[src/rtl/count_arbiter.sv]
`default_nettype none
// ============================================================================
// Module   : count_arbiter
// Purpose  : Round-robin arbiter and sequencer for a shared WIDTH-bit up
//            counter used as an interval timer. One requester at a time is
//            granted the counter, which runs from 0 up to that requester's
//            latched terminal value. A one-cycle done pulse follows.
// Ports    : clk    - clock, rising edge active
//            reset  - asynchronous active-high reset
//            req    - level request, one bit per requester
//            len    - terminal count per requester, slice i = len[i*WIDTH +: WIDTH]
//            grant  - one-hot grant, zero when no interval is running
//            owner  - index of the current or most recent grantee
//            busy   - high whenever the sequencer is not idle
//            done   - one-cycle completion pulse to the owner
//            count  - live counter value
// Revision : 1.0 - initial release
// ============================================================================
module count_arbiter #(
  parameter int WIDTH = 4,
  parameter int N_REQ = 4
) (
  input  logic                       clk,
  input  logic                       reset,
  input  logic [N_REQ-1:0]           req,
  input  logic [N_REQ*WIDTH-1:0]     len,
  output logic [N_REQ-1:0]           grant,
  output logic [$clog2(N_REQ)-1:0]   owner,
  output logic                       busy,
  output logic [N_REQ-1:0]           done,
  output logic [WIDTH-1:0]           count
);

  localparam int OW = $clog2(N_REQ);

  typedef enum logic [1:0] {
    S_IDLE = 2'd0,
    S_RUN  = 2'd1,
    S_DONE = 2'd2
  } state_t;

  state_t             state_q;
  logic [WIDTH-1:0]   term_q;
  logic [WIDTH-1:0]   count_q;
  logic [N_REQ-1:0]   grant_q;
  logic [N_REQ-1:0]   done_q;
  logic [OW-1:0]      owner_q;
  logic               busy_q;
  // Set until the first grant: the search must start at requester 0 rather
  // than owner+1, since owner also resets to 0.
  logic               first_q;

  logic               found_d;
  logic [OW-1:0]      sel_d;
  int unsigned        start_d;
  int unsigned        idx_d;

  // Circular priority search starting just above the most recent owner.
  always_comb begin
    found_d = 1'b0;
    sel_d   = '0;
    idx_d   = 0;
    start_d = first_q ? 0 : (int'(owner_q) + 1) % N_REQ;
    for (int k = 0; k < N_REQ; k++) begin
      idx_d = (start_d + k) % N_REQ;
      if (!found_d && req[idx_d]) begin
        found_d = 1'b1;
        sel_d   = idx_d[OW-1:0];
      end
    end
  end

  always_ff @(posedge clk or posedge reset) begin
    if (reset) begin
      state_q <= S_IDLE;
      term_q  <= '0;
      count_q <= '0;
      grant_q <= '0;
      done_q  <= '0;
      owner_q <= '0;
      busy_q  <= 1'b0;
      first_q <= 1'b1;
    end else begin
      case (state_q)
        S_IDLE: begin
          done_q <= '0;
          if (found_d) begin
            owner_q <= sel_d;
            term_q  <= len[sel_d*WIDTH +: WIDTH];
            count_q <= '0;
            grant_q <= N_REQ'(1) << sel_d;
            busy_q  <= 1'b1;
            first_q <= 1'b0;
            state_q <= S_RUN;
          end
        end
        S_RUN: begin
          // Terminal count is tested first so completion beats a
          // simultaneous request drop.
          if (count_q == term_q) begin
            done_q  <= grant_q;
            grant_q <= '0;
            state_q <= S_DONE;
          end else if (!req[owner_q]) begin
            grant_q <= '0;
            count_q <= '0;
            busy_q  <= 1'b0;
            state_q <= S_IDLE;
          end else begin
            count_q <= count_q + WIDTH'(1);
          end
        end
        S_DONE: begin
          done_q  <= '0;
          count_q <= '0;
          busy_q  <= 1'b0;
          state_q <= S_IDLE;
        end
        default: begin
          grant_q <= '0;
          done_q  <= '0;
          count_q <= '0;
          busy_q  <= 1'b0;
          state_q <= S_IDLE;
        end
      endcase
    end
  end

  assign grant = grant_q;
  assign owner = owner_q;
  assign busy  = busy_q;
  assign done  = done_q;
  assign count = count_q;

endmodule
`default_nettype wire

[config.mk]
export PLATFORM = asap7
export DESIGN_NAME = count_arbiter
export DESIGN_NICKNAME = d
export VERILOG_FILES = /design/src/rtl/count_arbiter.sv
export SDC_FILE = /design/constraint.sdc
export NUM_CORES = 1
export LEC_CHECK = 0
export BUFFER_PORTS_ARGS = -buffer_cell BUFx2_ASAP7_75t_R
export CORE_MARGIN = 1
export CORE_UTILIZATION = 25
export CORNER = WC
export DETAILED_ROUTE_END_ITERATION = 12
export PLACE_DENSITY = 0.57
export SLEW_MARGIN = 20
export SYNTH_ARGS = -nofsm -noshare
export SYNTH_HDL_FRONTEND = slang
export SYNTH_SLANG_ARGS = --single-unit
export TNS_END_PERCENT = 30
[constraint.sdc]
# times in ps, capacitances in fF
create_clock -name clk -period 559 [get_ports clk]
set_clock_uncertainty 5 [all_clocks]
set_input_delay 55.9 -clock clk [delete_from_list [all_inputs] [get_ports clk]]
set_output_delay 55.9 -clock clk [all_outputs]
set_load 10 [all_outputs]
Word level (Yosys, flattened, before mapping) --
Index checks and enable logic that the tools add are counted.
Word-level totals: memories kept 0, bits in latches 0, logic and storage cells 78, register bits after elaboration 22, bits of input ports 22, memory bits (read-only) 0, output and inout bits 15, RAM bits 0
Cells by class: shifts and indexed selects 2, $mul 0, reductions and logical operators 12, $lt $le $gt $ge 5, bitwise logic cells 1, muxes and demuxes 37, div/mod/pow operators 0, $add $sub $neg 5, equality and inequality tests 8
Operators by type and width (number):
- $mux W4 | 8
- $mux W2 | 8
- $shiftx A16 B5 Y4 | 1
- $lt A2 B3 Y1 const B | 5
- $mux W1 | 12
- $pmux W4 S3 | 1
- $bmux W1 S2 | 5
- $ne A2 B2 Y1 const B | 4
- $pmux W4 S2 | 1
- $reduce_and A2 Y1 | 3
- $reduce_and A3 Y1 | 2
- $add A2 B1 Y2 const B | 2
- $add A2 B2 Y2 const B | 2
- $add A4 B1 Y4 const B | 1
- $eq A4 B4 Y1 | 1
- $pmux W2 S2 | 1
- $shl A1 B2 Y4 const A | 1
- $logic_and A1 B1 Y1 | 3
- $logic_not A1 Y1 | 3
- $ne A3 B3 Y1 const B | 1
- $eq A2 B1 Y1 const B | 1
- $eq A2 B2 Y1 const B | 1
- $logic_not A2 Y1 | 1
- $pmux W1 S2 | 1
- $not A1 Y1 | 1

Depth between registers and ports, before layout --
Gate-level depths: netlist of the first run.
depth after elaboration 17, depth in mapped cells 10, gate-level depth less buffers 8

Least setup slack after synthesis of the first run --
No wires, ideal clock.
path kind register to register, start point register owner_q[0], in the netlist owner[0], end point register term_q[0], setup slack 13.8 ps, required time 516.7 ps, period minus slack after synthesis 545.2 ps, setup time 37.3 ps, stages on the path, launching flop included 10, buffers on the path 1, data arrival time 502.9 ps, cells stage by stage DFFASRHQNx1 AND2x4 OA211x2 AO221x1 OA211x2 OAI21x1 BUFx6f AOI211x1 AO31x2 AOI21x1
On the way: cells in the longest elaborated chain, start to end 15, elaborated cells on any way between the ends 29, those cells by class add/sub: 4; shift: 1; mux: 17; reduce/logical: 7
Ends and longest elaborated chain:
- start, declared | RTL line 47 | logic [OW-1:0] owner_q;
- start signal, assigned | RTL line 88 | owner_q <= sel_d;
- $add A2 B1 Y2 (*) | RTL line 63 | start_d = first_q ? 0 : (int'(owner_q) + 1) % N_REQ;
- $mux W2 (*) | RTL line 63
- branches (longest 13 deep; another with $add A2 B1 Y2)
- end signal, assigned | RTL line 89 | term_q <= len[sel_d*WIDTH +: WIDTH];
- end, declared | RTL line 43 | logic [WIDTH-1:0] term_q;
Mark *: on every way between the ends. The select of a mux whose other input is x is not followed. A chain may end at the register's enable or synchronous reset.

Final worst setup path of the first run --
start point register owner_q[1], in the netlist owner[1], end point register term_q[0]
The elaborated chain is that of the path after synthesis.

==> results of run 1 <==
[cell type report]
| class | instances | share of cell area (%) |
|---|---|---|
| Multi-Input combinational cell | 106 | 42.2 |
| Sequential cell | 22 | 29.2 |
| Timing Repair Buffer | 50 | 12.9 |
| Tap cell | 68 | 6.94 |
| Inverter | 28 | 4.34 |
| Tie cell | 22 | 3.37 |
| Clock buffer | 3 | 0.766 |
| Clock inverter | 1 | 0.255 |
[path summary, 6_finish.rpt]
kind / to / slack (ps) / cells past startpoint
min reg2reg: grant[3] / 77 / 1
max: term_q[0] / 11 / 9
min: state_q[1] / 5 / 2
min in group clk: term_q[3] / 7 / 3
max reg2reg: term_q[0] / 11 / 9
max in group asynchronous: term_q[1] / 404 / 3
[cell usage in the layout (no fill, tap or decap)]
cell          n
OR5x1         1
XOR2x2        1
AO31x2        2
AOI211x1      3
AOI21x1       6
XNOR2x2       6
INVx1        27
OR5x2         1
AO22x1        5
INVx2         1
AO21x1        9
AO221x1       1
OA21x2        3
AND4x1        1
BUFx2        50
AND2x4        1
OA211x2       9
AND2x2        8
NAND3x1       1
OA22x2        1
TIEHIx1      22
BUFx3         3
AOI221x1      2
DFFASRHQNx1  22
AND3x1        7
NOR2x1        4
OR4x1         1
NAND2x1      14
OAI21x1       5
OR3x1         4
OR2x2         5
INVx3         1
OAI22x1       5
[power by group through the flow]
stage	clock network, mW	logic [mW]	registers [mW]
floorplan	0	0.163	0.0573
global placement	0	0.185	0.0581
detailed placement	0	0.186	0.0582
CTS	0.0172	0.190	0.0573
global route	0.0180	0.202	0.0582
finish	0.0166	0.192	0.0573
[repair_timing]
action,in CTS,in global routing
endpoints found under the setup margin,4,4
setup buffers,2,3
hold buffers,0,0
pin swaps,1,9
[layer usage]
metal | GRT usage [%] | wire [um]
M3 | 8.23 | 211
M7 | 0 | 0
M5 | 1.71 | 17
M4 | 0.812 | 26
M6 | 0 | 0
M2 | 10.6 | 203
[cells by family (layout without fill, tap and decap cells)]
logic type,Yosys count,in the layout,synth area share [%]
xor gates and xnor gates,7,7,5.03
DFF,22,22,37.4
AOI/OAI and AO/OA,51,51,29.2
other,1,22,0.196
buffers and inverters,33,82,8.37
and+or+nand+nor,48,48,19.9
[registers in the layout (all words and copies together), names as in the netlist]
name and cells:
count 4, done 4, grant 4, term_q 4
owner 2, state_q 2, busy 1, first_q 1
[critical path: cells and delay by family (launching register included)]
family                 cells  cell delay (ps)
and+or+nand+nor            1               14
buffers and inverters      2              102
AOI/OAI and AO/OA          6              269
DFF                        1              127
==> results summary, run 1 <==
The run finished with clean final reports. For this design the total switching power over the nets is 0.130 mW. After clock tree synthesis, the clock-pin slew on the worst setup and hold paths is 65 ps.

Setup repair after global routing could not meet its margin everywhere. The later pin in the worst-skew pair is clocked with a latency of 74 ps. The element type at the critical path end is a flip-flop. The number of buffers inserted during clock tree synthesis is 3. The antenna diode instance count came out at 0.

The final-layout fill cell count is 466. The upper clock frequency limit is 1820 MHz. The post-place setup slack is 3.47 ps. The maximum clock insertion buffer count came out at 2. The H-tree depth came out at 1. The number of design rule violations left after detail routing came out at 0. For the worst setup path, the data arrival time is 588 ps. The worst-case vdd ir drop came out at 0.00207 V. The cell taking the most area after synthesis is DFFASRHQNx1. The core region is 86.3 sq um. Detailed placement ended at an HPWL of 386 um.

The kind of start point of the critical path is a flip-flop. Setup violations remaining at the end of the flow were counted as 0. The remaining global-route overflow came out at 0. Headroom to the max-slew limit came out at 47.4%. In this run, distinct cell masters in the synthesized netlist total 33.

The routability congestion estimate is 0.511. The number of global-route vias before repair came to 1588. Once the floorplan was initialized, standard cells occupied 25.9% of the core.

The post-route netlist has 39.7% of its cells at a drive strength greater than 1. The critical path is of the reg2reg type. The path class of the lowest-slack min-delay path is in2async. The worst path uses 98.1% of the clock period. Summed over all layers, the routed wires come to 460 um. The worst path in the final design needs a cycle of 548 ps, including I/O delays and setup.

By count the netlist is led by INVx1 (27), DFFASRHQNx1 (22), NAND2x1 (14). By area the synthesized netlist is led by DFFASRHQNx1 (37%), NAND2x1 (5.5%), INVx1 (5.3%), OA211x2 (4.7%), XNOR2x2 (4.3%). Power spread over the standard cell area amounts to 9310 nW/um^2. For this run, the number of Yosys warnings is 1.

Combinational cells account for 72.2% of the total power. The post-route cell area is 28.6 sq um. The I/O pin count came out at 37. The area of the mapped netlist is 22.3 sq um.

The maximum fanout along the worst path is 10. In this run, the number of DRC markers left after iteration 0 of detailed routing was 15. The area of the multi-input gates came out at 12.1 sq um. The post-cts repair resize count is 0. The die outline width came out at 11.4 um. The sequential cell fraction of total power came out at 21.5%. Once layout is complete, the utilization of the core stands at 33.1%. The most critical setup path has its startpoint at owner[1]. The average wire length per cell after detail routing is 1.53 um. The max-slew violation total from the final report is 0. The fraction of power consumed by the clock network is 6.3%. A synthesized cell averages 0.138 sq um. The transition time at the pin with the least slew margin is 168 ps. The fraction of registers with async set or reset after synthesis is 100%. The combined flip-flop and latch cell area came out at 8.34 sq um. The synthesized design contains 22 register bits. In the post-synthesis netlist, the cell with the most instances is INVx1. The summed negative setup slack over all endpoints is 0 ps. The hold violation total from the final report was 0. Among all flip-flop cells after synthesis, the most frequent one is DFFASRHQNx1. Summing all placed instances gives a cell area of 27.9 sq um. After detailed placement, the design holds a cell count of 291. The die outline area is 131 sq um.

In this run the tool buffered the top-level ports with 36 buffer cells. The final standard cell count with taps included and fillers excluded is 300. For this run, the detailed router's first-pass iteration total came to 3. Walking the worst path, the cells encountered are BUFx3, OA211x2, AO221x1, OA211x2, OAI21x1, BUFx3, NAND2x1, AO31x2, AOI21x1. The startpoint of the lowest-slack register-to-register path is owner[1]. The cell sitting at the root of the clock tree is a BUFx2.

The worst hold slack across all endpoints came out at 5.11 ps. The detail-routed via count per cell is 5.69. The slowest stage of the critical path belongs to the cell DFFASRHQNx1.

The number of instances in the synthesized netlist came out at 162. The net switching fraction of the power came out at 48.8%. The pin count of the biggest net entering global routing came out at 14. The total number of clock tree sinks is 22. The number of nets still failing antenna checks after routing is 0. Max-cap violations in this run came to 0. The combined global-route utilization of all metal layers came out at 4.37%. The final-stage net count came out at 255. The sequential fraction of the synthesis area came out at 37.4%. The highest cell delay on the worst timing path came out at 127 ps. The required arrival time at the worst endpoint came out at 599 ps. The fraction of post-synthesis cell area in the top cell type by area came out at 37.4%. Power comes to 0.266 mW. The vias after detailed routing came out at 1707. The first global-routing pass estimated 755 um of wire. The slack of the critical path is 10.8 ps. The die is 11.4 um tall. The static leakage is 263 nW. The cell row count is 34. The total internal power is 0.136 mW. The area growth from synthesis to layout came out at 28.0%. TritonCTS built the clock tree.
Note: power is estimated with default switching activity, not from simulation.
==> run 2, diff against run 1 <==
--- a/config.mk
+++ b/config.mk
@@ -7,10 +7,10 @@
 export LEC_CHECK = 0
 export BUFFER_PORTS_ARGS = -buffer_cell BUFx2_ASAP7_75t_R
 export CORE_MARGIN = 1
-export CORE_UTILIZATION = 25
+export CORE_UTILIZATION = 50
 export CORNER = WC
 export DETAILED_ROUTE_END_ITERATION = 12
-export PLACE_DENSITY = 0.57
+export PLACE_DENSITY = 0.89
 export SLEW_MARGIN = 20
 export SYNTH_ARGS = -nofsm -noshare
 export SYNTH_HDL_FRONTEND = slang
==> run 2 against run 1 <==
Net effect:
- worst hold slack better by 0.89 ps
- register-to-register slack better by 2 ps
- die area is 43% lower
- combinational power hardly changed
- final cell count is 6.3% lower
- utilization is 32 points higher
- global-route usage is 2.7 points higher
- count of clock-buffer cells in the layout stayed put
- first-iteration DRC count is 13% lower
- sequential share of layout area is 0.38 points higher
- power is 0.75% higher
- final area is 1.3% lower
- critical endpoint is now term_q[2]
==> results summary, run 2 (same netlist as run 1, synthesis figures left out) <==
The average wire length per cell after detail routing came out at 1.47 um (-3.9%). The total number of clock tree sinks came to 22 (unchanged). The initial standard-cell utilization of the core is 51.8% (+26 points).

The final number of setup-violating endpoints is 0 (unchanged). The highest cell delay on the worst timing path came out at 128 ps (about the same). The routability congestion estimate came out at 0.502 (-1.7%). TritonCTS built the clock tree. The clock slew seen by the registers of the worst setup and hold paths is 61 ps (-4 ps).

The M2 global-route usage was 15.3% (+4.7 points). The number of nets still failing antenna checks after routing came out at 0 (unchanged). The cell sitting at the root of the clock tree is a BUFx2. The type of the setup path with the least slack is reg2reg. The number of global-route vias before repair is 1616 (+1.8%). The transition time at the pin with the least slew margin came out at 166 ps (-2.10 ps). The total power draw is 0.268 mW (+0.75%).

The final-stage net count was 256 (+0.39%). The I/O pin count came out at 37 (unchanged). Broken down by cell family, the worst path's largest delay share belongs to compound AO/OA/AOI/OAI gates. The required arrival time at the worst endpoint is 605 ps (+6 ps).

The fraction of the cycle the final worst path needs is 97.7% (-0.38 points). The worst hold path was traced through 3 stages. The clock insertion delay at the later pin of the skew report came to 71 ps (-3 ps).

The number of buffer and inverter stages on the critical path is 1 (-1). The switching power total came out at 0.130 mW (+0.10%). The net switching fraction of the power is 48.5% (-0.32 points). M2 is the most crowded layer. The count of buffers from port buffering came to 36 (unchanged). The sum of routed wire length over all layers came out at 414 um (-10%). The final-layout fill cell count came out at 227 (-51%).

The first-pass GRT wire length was 701 um (-7.2%). STA classifies the critical path startpoint as a flip-flop. The die outline width is 8.68 um (-24%).

The fraction of power consumed by the clock network came out at 6.1% (-0.2 points). The pin count of the biggest net entering global routing came out at 14 (unchanged). The placeable core area came to 43.0 sq um (-50%). The post-detailed-placement half-perimeter wirelength came out at 348 um (-9.7%).

The share of layout cells above drive strength 1 is 39.9% (+0.26 points). The library cell used most frequently in the layout, excluding fill and tap cells, is BUFx2. In this run the worst hold path is classified as in2reg.

The total of max-cap violations came out at 0 (unchanged). The die outline area is 75.3 sq um (-43%). The flow ran to the end, and the final reports show no timing, DRC or antenna violations. The sequential cell fraction of total power is 21.2% (-0.3 points).

The combined global-route utilization of all metal layers came out at 7.12% (+2.7 points). The detail-routed via count per cell came out at 6.07 (+6.8%). The shortest clock period the worst path allows after layout is 546 ps (-2.15 ps).

The placed cell area is 27.4 sq um (-1.6%). The hold violation total from the final report is 0 (unchanged). The critical path arrival was 592 ps (+4 ps). The most numerous cell type found on the critical path is OA211x2. The static leakage is 268 nW (+1.9%).

The y dimension of the die is 8.68 um (-24%). The power per cell area is 9510 nW/um^2 (+2.1%). The H-tree depth is 1 (unchanged).

The relative max-transition margin was 48.0% (+0.66 points). The maximum fanout along the worst path came out at 7 (-3). The cell row count came out at 24 (-29%).

The upper clock frequency limit is 1830 MHz (+0.39%). The total iterations of the first detailed-routing run came to 2 (-1). Leaving out fill and tap cells, the most frequent cells in the layout are BUFx2 (49), INVx1 (27), DFFASRHQNx1 (22), TIEHIx1 (22), NAND2x1 (14). The M4 global-route usage is 1.62% (+0.81 points). The M3 track demand over resource in global routing came out at 14.6% (+6.3 points). The logic depth of the worst register-to-register path came to 9 (unchanged). The vias after detailed routing came out at 1707 (unchanged). The worst-case vdd ir drop came out at 0.00223 V (+7.5%). The total internal power is 0.138 mW (+1.4%). The number of DRC violations after detailed-routing iteration 0 is 13 (-2). The antenna diode instance count came out at 0 (unchanged). Walking the worst path, the cells encountered are AND2x4, OA211x2, AO221x1, OA211x2, OAI21x1, BUFx3, NAND2x1, AO31x2, AOI21x1. The number of buffers inserted during clock tree synthesis came out at 3 (unchanged). The maximum clock insertion buffer count came out at 2 (unchanged). The number of design rule violations left after detail routing came out at 0 (unchanged). STA classifies the critical path endpoint as a flip-flop. Relative to the synthesized area, the layout overhead comes to 26.4%.

The remaining global-route overflow came out at 0 (unchanged). The path length in cells of the critical path is 9 (unchanged). The combinational cell fraction of total power came out at 72.7% (+0.5 points). The max-slew violation total from the final report is 0 (unchanged). The post-route cell area was 28.2 sq um (-1.3%).

The largest individual stage delay along the critical path comes from the cell DFFASRHQNx1.
==> run 2: final timing paths <==
check / start / end / slack [ps]
max: first_q / term_q[2] / 13
min in group asynchronous: reset / count[1] / 7
min reg2reg: grant[2] / grant[2] / 76
max reg2reg: first_q / term_q[2] / 13
min: len[7] / term_q[3] / 6
max in group asynchronous: reset / grant[0] / 410
==> run 2: layout make-up <==
class	count	area, sq um	area share [%]
Clock inverter	1	0.0729	0.259
Tap cell	48	1.40	4.96
Multi-Input combinational cell	106	12.1	42.8
Clock buffer	3	0.219	0.776
Timing Repair Buffer	51	3.91	13.9
Tie cell	22	0.962	3.41
Sequential cell	22	8.34	29.6
Inverter	28	1.24	4.40
==> run 2: stage by stage <==
step	setup slack (ps)	instances	util, %	hold slack, ps	setup TNS, ps
2_1_floorplan	13.8	183	-	66.2	0
3_3_place_gp	9.66	272	63.7	78.2	0
3_5_place_dp	-2.08	272	63.7	79.6	-2.77
4_1_cts	0.607	277	64.7	5.40	0
5_1_grt	-1.04	281	65.5	5.57	-1.84
6_report	12.9	281	65.5	6.00	0
==> run 2: worst reg2reg max path: cells and delay by family, from the launching register on <==
kind / cells / stage delay (ps)
AO/OA/AOI/OAI: 6 / 279
buffers and inverters: 1 / 49
flip-flops: 1 / 128
AND/OR/NAND/NOR: 2 / 64
==> run 2: power groups by stage <==
stage / sequential (mW) / combinational, mW / clock, mW
floorplan: 0.0573 / 0.163 / 0
global placement: 0.0593 / 0.182 / 0
detailed placement: 0.0595 / 0.184 / 0
CTS: 0.0569 / 0.188 / 0.0166
global route: 0.0578 / 0.203 / 0.0174
finish: 0.0568 / 0.195 / 0.0164
==> run 2: timing repair <==
action                                  CTS  global route
endpoints found under the setup margin    4             4
setup buffers                             1             4
gates resized for setup                   0             1
endpoints found under the hold margin     0             0
hold buffers                              0             0
pin swaps                                 1             3
==> run 2: routing by layer <==
metal,wire [um],share of wire [%],vias to the layer above
M7,0,0,-
M6,0,0,0
M5,18,4.3,0
M1,-,-,675
M3,206,50,99
M4,38,9.2,21
M2,150,36,912
==> run 3, diff against run 2 <==
--- a/config.mk
+++ b/config.mk
@@ -5,9 +5,10 @@
 export SDC_FILE = /design/constraint.sdc
 export NUM_CORES = 1
 export LEC_CHECK = 0
+export ABC_AREA = 1
 export BUFFER_PORTS_ARGS = -buffer_cell BUFx2_ASAP7_75t_R
 export CORE_MARGIN = 1
-export CORE_UTILIZATION = 50
+export CORE_UTILIZATION = 51
 export CORNER = WC
 export DETAILED_ROUTE_END_ITERATION = 12
 export PLACE_DENSITY = 0.89
==> constraint.sdc (replaced) <==
# times in ps, capacitances in fF
create_clock -name clk -period 485 [get_ports clk]
set_clock_uncertainty 5 [all_clocks]
set_input_delay 48.5 -clock clk [delete_from_list [all_inputs] [get_ports clk]]
set_output_delay 48.5 -clock clk [all_outputs]
set_load 10 [all_outputs]
==> run 3 against run 2 <==
Net effect:
- the run now ends with negative setup slack unresolved
- power rose by 48%
- sequential share of layout area shrank 4.8 points
- synthesized cell count increased by 34%
- die area rose by 12%
- first-iteration DRC count grew 130%
- sequential power is 12% higher
- largest cell class unchanged
==> results summary, run 3 <==
The flow ran to the end, but the final reports show violations. The checks that failed: negative setup slack. In the layout the commonest cells are BUFx2 (52), INVx1 (35), NAND2x1 (31). The area of the multi-input gates is 15.7 sq um (+31%).

The y dimension of the die is 9.19 um (+5.9%). The sum of routed wire length over all layers was 466 um (+13%). The logic depth of the worst register-to-register path was 10 (+1).

The slack of the critical path came out at -37.5 ps (-50.4 ps). The transition time at the pin with the least slew margin came out at 178 ps (+11.3 ps). The placeable core area is 50.0 sq um (+16%). The die outline width is 9.19 um (+5.9%). The area of the mapped netlist came out at 26.3 sq um (+18%). The sequential fraction of the synthesis area came out at 31.7% (-5.7 points). The clock slew seen by the registers of the worst setup and hold paths came to 52 ps (-9 ps). The clock insertion delay at the later pin of the skew report is 69 ps (-3 ps). The maximum clock insertion buffer count came out at 2 (unchanged). STA classifies the critical path startpoint as a flip-flop.

The number of warnings issued by yosys is 1 (unchanged). The power per cell area is 11800 nW/um^2 (+24%). The area growth from synthesis to layout is 27.9%. The upper clock frequency limit is 1910 MHz (+4.5%). The critical path arrival is 556 ps (-36 ps). The total iterations of the first detailed-routing run came to 4 (+2). The combined flip-flop and latch cell area came out at 8.34 sq um (unchanged). The I/O pin count is 37 (unchanged).

The tree is rooted in a BUFx2. The fraction of the cycle the final worst path needs is 108% (+10 points). By startpoint and endpoint, the worst setup path is classified as reg2reg. The synthesized design spends more area on one cell type than any other, namely DFFASRHQNx1. The antenna diode instance count is 0 (unchanged).

Ranked by total cell area, the synthesized netlist is headed by DFFASRHQNx1 (32%), NAND2x1 (11%), NOR2x1 (10%), AOI21x1 (9.3%), OAI21x1 (7.5%). The final design utilization was 67.4% (+1.9 points). The count of buffers from port buffering was 36 (unchanged). The maximum fanout along the worst path is 10 (+3). The most numerous cell type found on the critical path is BUFx2.

The number of different library cells in the post-synthesis netlist is 25 (-24%). The remaining global-route overflow came to 0 (unchanged). The initial standard-cell utilization of the core came out at 52.7% (+0.82 points). The worst setup path startpoint is first_q.

The total number of clock tree sinks came to 22 (unchanged). The cell with the largest stage delay on the worst path is DFFASRHQNx1. The final-stage net count is 323 (+26%). The routability congestion estimate is 0.489 (-2.7%).

The H-tree depth is 1 (unchanged). The highest cell delay on the worst timing path is 129 ps (+2 ps). The most instantiated flip-flop cell in the synthesis netlist is DFFASRHQNx1. Walking the worst path, the cells encountered are BUFx6f, BUFx2, AOI21x1, NOR2x1, BUFx2, OR4x1, NAND2x2, INVx4, OR3x1, OAI21x1. The number of global-route vias before repair came to 1878 (+16%). The element type at the critical path end is a flip-flop. The final-layout fill cell count is 271 (+19%).

The share of layout cells above drive strength 1 is 30.8% (-9.1 points). Setup repair after global routing could not meet its margin everywhere. The number of nets still failing antenna checks after routing is 0 (unchanged). The cell row count came to 26 (+8.3%). The final standard cell count with taps included and fillers excluded came out at 351 (+25%). The number of synthesized register bits came to 22 (unchanged). The tightest min-delay check is of the in2async type. The startpoint identified for the worst register-to-register timing path is first_q. TritonCTS built the clock tree. Leaving out fill and tap cells, the most frequent cell in the layout is BUFx2.

The die outline area is 84.4 sq um (+12%). The average instance area after synthesis is 0.121 sq um (-12%). The final number of setup-violating endpoints came out at 9 (+9). The minimum setup slack among reg-to-reg paths is -38 ps (-50 ps).

Yosys instantiated no cell more often than INVx1. The total of max-cap violations came to 0 (unchanged). The worst register-to-register path ends at grant[2].

The relative max-transition margin is 44.5% (-3.5 points). The pin count of the biggest net entering global routing is 15 (+1). The combined global-route utilization of all metal layers came to 7.07% (-0.049 points). The detail-routed via count per cell came out at 5.53 (-8.9%). The number of buffers inserted during clock tree synthesis came out at 3 (unchanged). The fraction of post-synthesis cell area in the top cell type by area was 31.7% (-5.7 points). The max-slew violation total from the final report is 0 (unchanged). The instance count after placement with tap cells included came out at 344 (+26%). The post-place setup slack came out at -38.9 ps (-36.8 ps). The commonest cells after synthesis are INVx1 (37), NAND2x1 (32), NOR2x1 (30). The worst-case vdd ir drop was 0.00325 V (+46%). The summed negative setup slack over all endpoints came to -265 ps (-265 ps). The vias after detailed routing is 1942 (+14%). The hold violation total from the final report is 0 (unchanged).

The fraction of registers with async set or reset after synthesis is 100% (unchanged). The number of DRC violations after detailed-routing iteration 0 is 30 (+17). The number of design rule violations left after detail routing is 0 (unchanged). The count of hold buffers inserted by post-cts repair is 0 (unchanged). The shortest clock period the worst path allows after layout came out at 523 ps (-23.6 ps).

The total power draw is 0.397 mW (+48%). The post-detailed-placement half-perimeter wirelength is 399 um (+15%). The first-pass GRT wire length was 806 um (+15%). The required arrival time at the worst endpoint came out at 518 ps (-87 ps).

The static leakage is 325 nW (+21%). The capture point of the critical path is grant[2]. The average wire length per cell after detail routing is 1.33 um (-9.9%).

The number of instances in the synthesized netlist is 217 (+34%).
==> run 3: cell count changes after synthesis, sizes merged, moves of 9 or more <==
cell / change
NOR2: +27
NAND2: +19
AOI21: +15
OAI21: +12
INV: +10
OA211: -9
==> run 3: area by class of cell <==
class                           instances  share of cell area [%]
Tap cell                               52                    4.50
Sequential cell                        22                    24.7
Tie cell                               22                    2.85
Timing Repair Buffer                   64                    15.4
Inverter                               38                    5.19
Clock buffer                            3                   0.649
Multi-Input combinational cell        150                    46.7
==> run 3: cells by family after synthesis <==
logic type	synth area share, %
AO/OA/AOI/OAI	23.3
XOR/XNOR	3.04
buffers and inverters	8.85
flip-flops	31.7
other	0.166
AND/OR/NAND/NOR	33.0
==> run 3: stage by stage <==
step / hold WS, ps / area [sq um]
after global routing: 9.09 / 33.7
after floorplan: 72.7 / 27.4
final: 6.94 / 33.7
after detailed placement: 77.9 / 33.0
after global placement: 77.2 / 33.0
after CTS: 8.28 / 33.4
==> run 3: worst min-delay path by stage <==
stage               startpoint        end  slack [ps]  cells past startpoint
finish                   reset    done[3]           7                      2
global route             reset    done[2]           9                      2
CTS                      reset    done[2]           8                      2
detailed placement    grant[3]   grant[3]          78                      1
global placement      grant[3]   grant[3]          77                      1
floorplan               len[8]  term_q[0]          73                      4
==> run 3: worst max-delay path, delay by kind of cell, from the launching register on <==
family / cells / cell delay [ps]
simple gates: 4 / 172
buf+inv: 4 / 149
flops: 1 / 129
compound gates: 2 / 34
==> run 3: timing repair <==
action | CTS | global route
pin swaps | 1 | 2
setup buffers | 1 | 3
gates resized for setup | 4 | 4
cloned | 0 | 0
setup endpoints to repair | 9 | 12
==> run 3: layer usage <==
| metal | track usage [%] | vias to the layer above | wire (um) |
|---|---|---|---|
| M7 | 0 | - | 0 |
| M6 | 0 | 0 | 0 |
| M5 | 1.75 | 0 | 13 |
| M4 | 2.68 | 17 | 46 |
| M3 | 14.1 | 103 | 232 |
| M2 | 15.8 | 996 | 173 |
| M1 | - | 826 | - |
==> run 3: report_power, final <==
group	internal [mW]	total, mW	switching, mW
Clock	0.00502	0.0165	0.0115
Combinational	0.126	0.317	0.190
Sequential	0.0537	0.0636	0.00992
